File: config.mk
export PLATFORM = ihp-sg13g2
export DESIGN_NAME = simon_seq_ctrl
export DESIGN_NICKNAME = d
export VERILOG_FILES = /design/src/rtl/simon_seq_ctrl.sv
export SDC_FILE = /design/constraint.sdc
export NUM_CORES = 1
export LEC_CHECK = 0
export ABC_CLOCK_PERIOD_IN_PS = 2000
export BUFFER_PORTS_ARGS = -buffer_cell sg13g2_buf_2
export CELL_PAD_IN_SITES_DETAIL_PLACEMENT = 1
export CELL_PAD_IN_SITES_GLOBAL_PLACEMENT = 1
export CORE_ASPECT_RATIO = 1.4
export CORE_UTILIZATION = 47
export CTS_CLUSTER_SIZE = 6
export DETAILED_ROUTE_END_ITERATION = 8
export PLACE_DENSITY = 0.92
export SYNTH_ARGS = -nofsm -noshare
export SYNTH_HDL_FRONTEND = slang
export SYNTH_SLANG_ARGS = --single-unit
File: constraint.sdc
create_clock -name clk -period 2 [get_ports clk]
set_input_delay 0.4 -clock clk [delete_from_list [all_inputs] [get_ports clk]]
set_output_delay 0.4 -clock clk [all_outputs]
set_load 0.02 [all_outputs]
File: src/rtl/simon_seq_ctrl.sv
// simon_seq_ctrl: Simon Says sequencer that plays a seed-derived colour sequence and checks the player's presses.
// Optional WAIT_IN inactivity timeout is built when SIMON_TIMEOUT_EN is defined.
module simon_seq_ctrl #(
  parameter int MAX_ROUNDS     = 16,
  parameter int ON_CYCLES      = 50,
  parameter int GAP_CYCLES     = 25,
  parameter int TIMEOUT_CYCLES = 1000
) (
  input  logic        clk,
  input  logic        reset,
  input  logic        start,
  input  logic [31:0] seed,
  input  logic [3:0]  btn,
  output logic        seed_rst,
  output logic [3:0]  led,
  output logic [4:0]  round,
  output logic        busy,
  output logic        fail,
  output logic        win
);
  typedef enum logic [2:0] {IDLE, PAUSE, SHOW_ON, SHOW_GAP, WAIT_IN, S_FAIL, S_WIN} state_t;
  state_t state, state_n;
  logic [15:0] tmr, tmr_n;
  logic [31:0] seed_q, seed_q_n;
  logic [3:0]  idx, idx_n, want;
  logic [4:0]  round_n;
  logic [1:0]  colour;
  logic        seed_rst_n, last_step, on_end, gap_end;
  if (MAX_ROUNDS < 1 || MAX_ROUNDS > 16 || ON_CYCLES < 1 || GAP_CYCLES < 1 || TIMEOUT_CYCLES < 1) begin : g_bad
    $error("simon_seq_ctrl: illegal parameter value");
  end
  assign colour    = 2'(seed_q >> {idx, 1'b0});
  assign want      = 4'b0001 << colour;
  assign last_step = {1'b0, idx} + 5'd1 == round;
  assign on_end    = tmr == 16'(ON_CYCLES - 1);
  assign gap_end   = tmr == 16'(GAP_CYCLES - 1);
  assign busy      = state inside {PAUSE, SHOW_ON, SHOW_GAP, WAIT_IN};
  assign fail      = state == S_FAIL;
  assign win       = state == S_WIN;
`ifdef SIMON_TIMEOUT_EN
  logic [15:0] tout, tout_n;
  logic        expired;
  assign expired = tout == 16'(TIMEOUT_CYCLES - 1);
`endif
  always_comb begin
    state_n    = state;
    tmr_n      = tmr + 16'd1;
    idx_n      = idx;
    round_n    = round;
    seed_q_n   = seed_q;
    seed_rst_n = 1'b0;
    led        = '0;
`ifdef SIMON_TIMEOUT_EN
    tout_n     = state == WAIT_IN ? tout + 16'd1 : '0;
`endif
    case (state)
      IDLE, S_FAIL, S_WIN: begin
        led   = state == S_WIN ? 4'b1111 : 4'b0000;
        tmr_n = '0;
        if (start) begin
          state_n    = PAUSE;
          seed_q_n   = seed;
          round_n    = 5'd1;
          idx_n      = '0;
          seed_rst_n = 1'b1;
        end
      end
      PAUSE: if (gap_end) begin
        state_n = SHOW_ON;
        tmr_n   = '0;
        idx_n   = '0;
      end
      SHOW_ON: begin
        led = want;
        if (on_end) begin
          state_n = SHOW_GAP;
          tmr_n   = '0;
        end
      end
      SHOW_GAP: if (gap_end) begin
        tmr_n   = '0;
        state_n = last_step ? WAIT_IN : SHOW_ON;
        idx_n   = last_step ? 4'd0 : idx + 4'd1;
      end
      WAIT_IN: begin
        led   = btn;
        tmr_n = '0;
        // want is one-hot, so equality alone rejects idle and multi-hot input
        if (btn == want) begin
`ifdef SIMON_TIMEOUT_EN
          tout_n = '0;
`endif
          if (!last_step) idx_n = idx + 4'd1;
          else if (round == 5'(MAX_ROUNDS)) state_n = S_WIN;
          else begin
            round_n = round + 5'd1;
            idx_n   = '0;
            state_n = PAUSE;
          end
        end else if (btn != '0) state_n = S_FAIL;
`ifdef SIMON_TIMEOUT_EN
        else if (expired) state_n = S_FAIL;
`endif
      end
      default: ;
    endcase
  end
  always_ff @(posedge clk or negedge reset) begin
    if (!reset) begin
      state    <= IDLE;
      tmr      <= '0;
      idx      <= '0;
      round    <= '0;
      seed_q   <= '0;
      seed_rst <= 1'b0;
`ifdef SIMON_TIMEOUT_EN
      tout     <= '0;
`endif
    end else begin
      state    <= state_n;
      tmr      <= tmr_n;
      idx      <= idx_n;
      round    <= round_n;
      seed_q   <= seed_q_n;
      seed_rst <= seed_rst_n;
`ifdef SIMON_TIMEOUT_EN
      tout     <= tout_n;
`endif
    end
  end
endmodule

==> flow_summary.ini <==
[drt]
drt_iter0_markers = 270
vias = 3178
drc = 0
wl_per_cell_um = 32.72
firstDrtPassIters = 4
ant_nets = 0
finalWirelength_mm = 15.25
vias_per_cell = 6.820

[grt]
grt_max_degree = 17
grt-ovfl-total = 0
grt_pass1_wl_mm = 22.18
antenna_found_initial = 0
grt.total_usage = 0.08416
grt_pass1_vias = 3227

[clock_tree]
numClockSinks = 61
cts_root_buffer = buf_4
cts_tree = done
numCtsBuffers = 17
ctsLongestPathBuffers = 2
clk_pin_slew_ns = 0.03
clkLatencyLatePin_ns = 0.34
cts-htree-levels = 4

[timing]
hold_violations = 0
slew-limit-headroom = 0.8354
period_share = 1.039
fin_worst_skew_ns = 0.005435
finalSetupViolCount = 4
worstMarginPinSlew_ns = 0.4126
drv_fanout = 1
max_freq_ghz = 0.4814
period_needed_ns = 2.077
fin_ws_ns = -0.07726
rsz0062_at_grt = yes
slew_viol_final = 0

[placement]
dp_hpwl_mm = 10.29
portBuffers = 51
gp_congestion = 0.5035
post_dp_cell_area_mm2 = 0.007009
post-place-ws_ns = 0.06463

[setup_path]
ff2ff_path_depth = 11
critPathTopFamily = simple AND/OR/NAND/NOR gates
worst_setup_path_start_kind = flop
cp_common_cell = buf_2
path_cells = buf_2 -> mux4_1 -> and3_1 -> or4_1 -> o21ai_1 -> a22oi_1 -> nor2_1 -> buf_2
r2r_start = idx[0]
critical_path_arrival_ns = 1.68
critPathSlowestCell = or4_1
cpPeakStageDelay_ns = 0.28
reg2reg_slack_ns = 0.05
worst-setup-path-type = flop to output port
crit_start = idx[0]
r2r-end = idx[2]
critPathMaxFanout = 6
critPathCaptureType = output port
crit_required_ns = 1.60
crit_buf_inv = 2

[synth]
synth_area_leader_cell = dfrbpq_1
ys_warn_count = 1
yosys_most_used_dff = dfrbpq_1
postSynthAreaPerCell_um2 = 17.90
synth_area_leaders = dfrbpq_1, mux2_1, nor2_1
yosysSeqAreaShare = 0.4500
ys_types = 33
synth_commonest_cells = dfrbpq_1, nor2_1, mux2_1
ys_ff_latch = 61
synthCells = 371
synth_area_mm2 = 0.006641
synthesis.nets = 410
synth_top_area_frac = 0.4500
yosysMostFrequentCell = dfrbpq_1

[cells_and_area]
area_growth_pct = 15.11
nets = 504
final_cell_area_mm2 = 0.007644
layout-drive-gt1-share = 0.2060
num_antenna_cells = 0
ff_latch_area_mm2 = 0.002994
n_fill_cell = 887
multi_input_area_mm2 = 0.003235

[worst_hold_path]
whs_path_depth = 2
worstHoldStart = seed[26]
hold_end = seed_q[26]
min_path_type = input port to flop

[die]
fp.dieH_um = 175.6
rows = 36
core_mm2 = 0.01359
start_util = 0.4888
nWellTaps = 0
die_width_um = 135.5
io_pins = 52
die_area_mm2 = 0.02379

[run]
cap_violations = 0

[power]
irDropWorstVdd_uv = 8094
p_per_area_mw_per_mm2 = 662.3
finalPower_mw = 5.063
p_leak_nw = 371.6

[outcome]
failed_checks = fanout limit, setup timing
outcome = finished, violations left
[stage by stage]
step / hold slack (ns) / setup TNS, ns / util / std cells
global placement: 0.3094 / 0 / 0.5159 / 427
detailed placement: 0.3124 / 0 / 0.5159 / 427
floorplan: 0.2988 / 0 / - / 371
finish: 0.2575 / -0.2373 / 0.5626 / 466
global route: 0.2155 / -1.210 / 0.5626 / 466
CTS: 0.2447 / -0.05212 / 0.5530 / 456
[repair_timing]
item | in CTS | in global routing
endpoints found under the setup margin | 5 | 9
hold buffers | 0 | 0
gates resized for setup | 7 | 6
setup buffers | 10 | 10
gates cloned | 0 | 0
endpoints found under the hold margin | 0 | 0
pin swaps | 4 | 13
[where the power goes]
group | switching [mW] | internal (mW)
registers | 0.215 | 2.23
clock network | 0.357 | 0.607
logic | 0.848 | 0.810
total | 1.42 | 3.64
[state kept, by name (all words and copies together), names as in the netlist]
| signal | flops |
|---|---|
| state | 3 |
| round | 5 |
| idx | 4 |
| seed_rst | 1 |
| seed_q | 32 |
| tmr | 16 |
[metal layers]
layer / up-vias / global-route usage / wire [µm]
Metal1: 1556 / - / -
Metal2: 1474 / 0.2356 / 8778
Metal3: 148 / 0.1076 / 5256
Metal4: 0 / 0.006670 / 1212
Metal5: - / 0 / 0
[worst max path at each step]
stage                           to  slack (ns)  depth (start not counted)
final                       led[0]       -0.08                          8
after global routing        led[0]       -0.24                          8
after CTS                   led[0]       -0.02                          9
after detailed placement    idx[2]        0.06                         10
after global placement      led[2]        0.14                          8
after floorplan           state[0]        0.37                         10
[logic make-up after synthesis]
group | Yosys count | synth area share
AND/OR/NAND/NOR | 164 | 0.2399
flip-flops | 61 | 0.4500
AO/OA/AOI/OAI | 45 | 0.07291
multiplexers | 42 | 0.1328
buffers and inverters | 42 | 0.06722
XOR/XNOR | 17 | 0.03716
[layout make-up]
class,count,area share
multi-input combinational,268,0.4232
sequential,61,0.3916
timing repair buffer,108,0.1253
clock buffer,17,0.05127
inverter,9,0.006409
clock inverter,3,0.002136
[cell usage in the layout (no fill, tap or decap)]
cell and count:
nand3_1 17, nor4_1 4, nand3b_1 6, a21oi_1 6, a221oi_1 6, and4_2 1
buf_1 44, and4_1 9, nor4_2 6, a21o_1 8, buf_2 60, nor3_1 5
dfrbpq_2 3, or2_1 2, dfrbpq_1 58, and2_1 18, mux4_1 6, nor2b_1 5
nand4_1 6, mux2_1 36, nor2_1 34, buf_8 20, buf_4 1, a22oi_1 8
or3_1 2, nor2_2 3, xor2_1 9, nand2b_1 14, inv_1 12, nand2_1 21
and3_1 4, o21ai_1 17, or4_1 5, xnor2_1 8, nor2b_2 2
(Power assumes the default switching activity.)
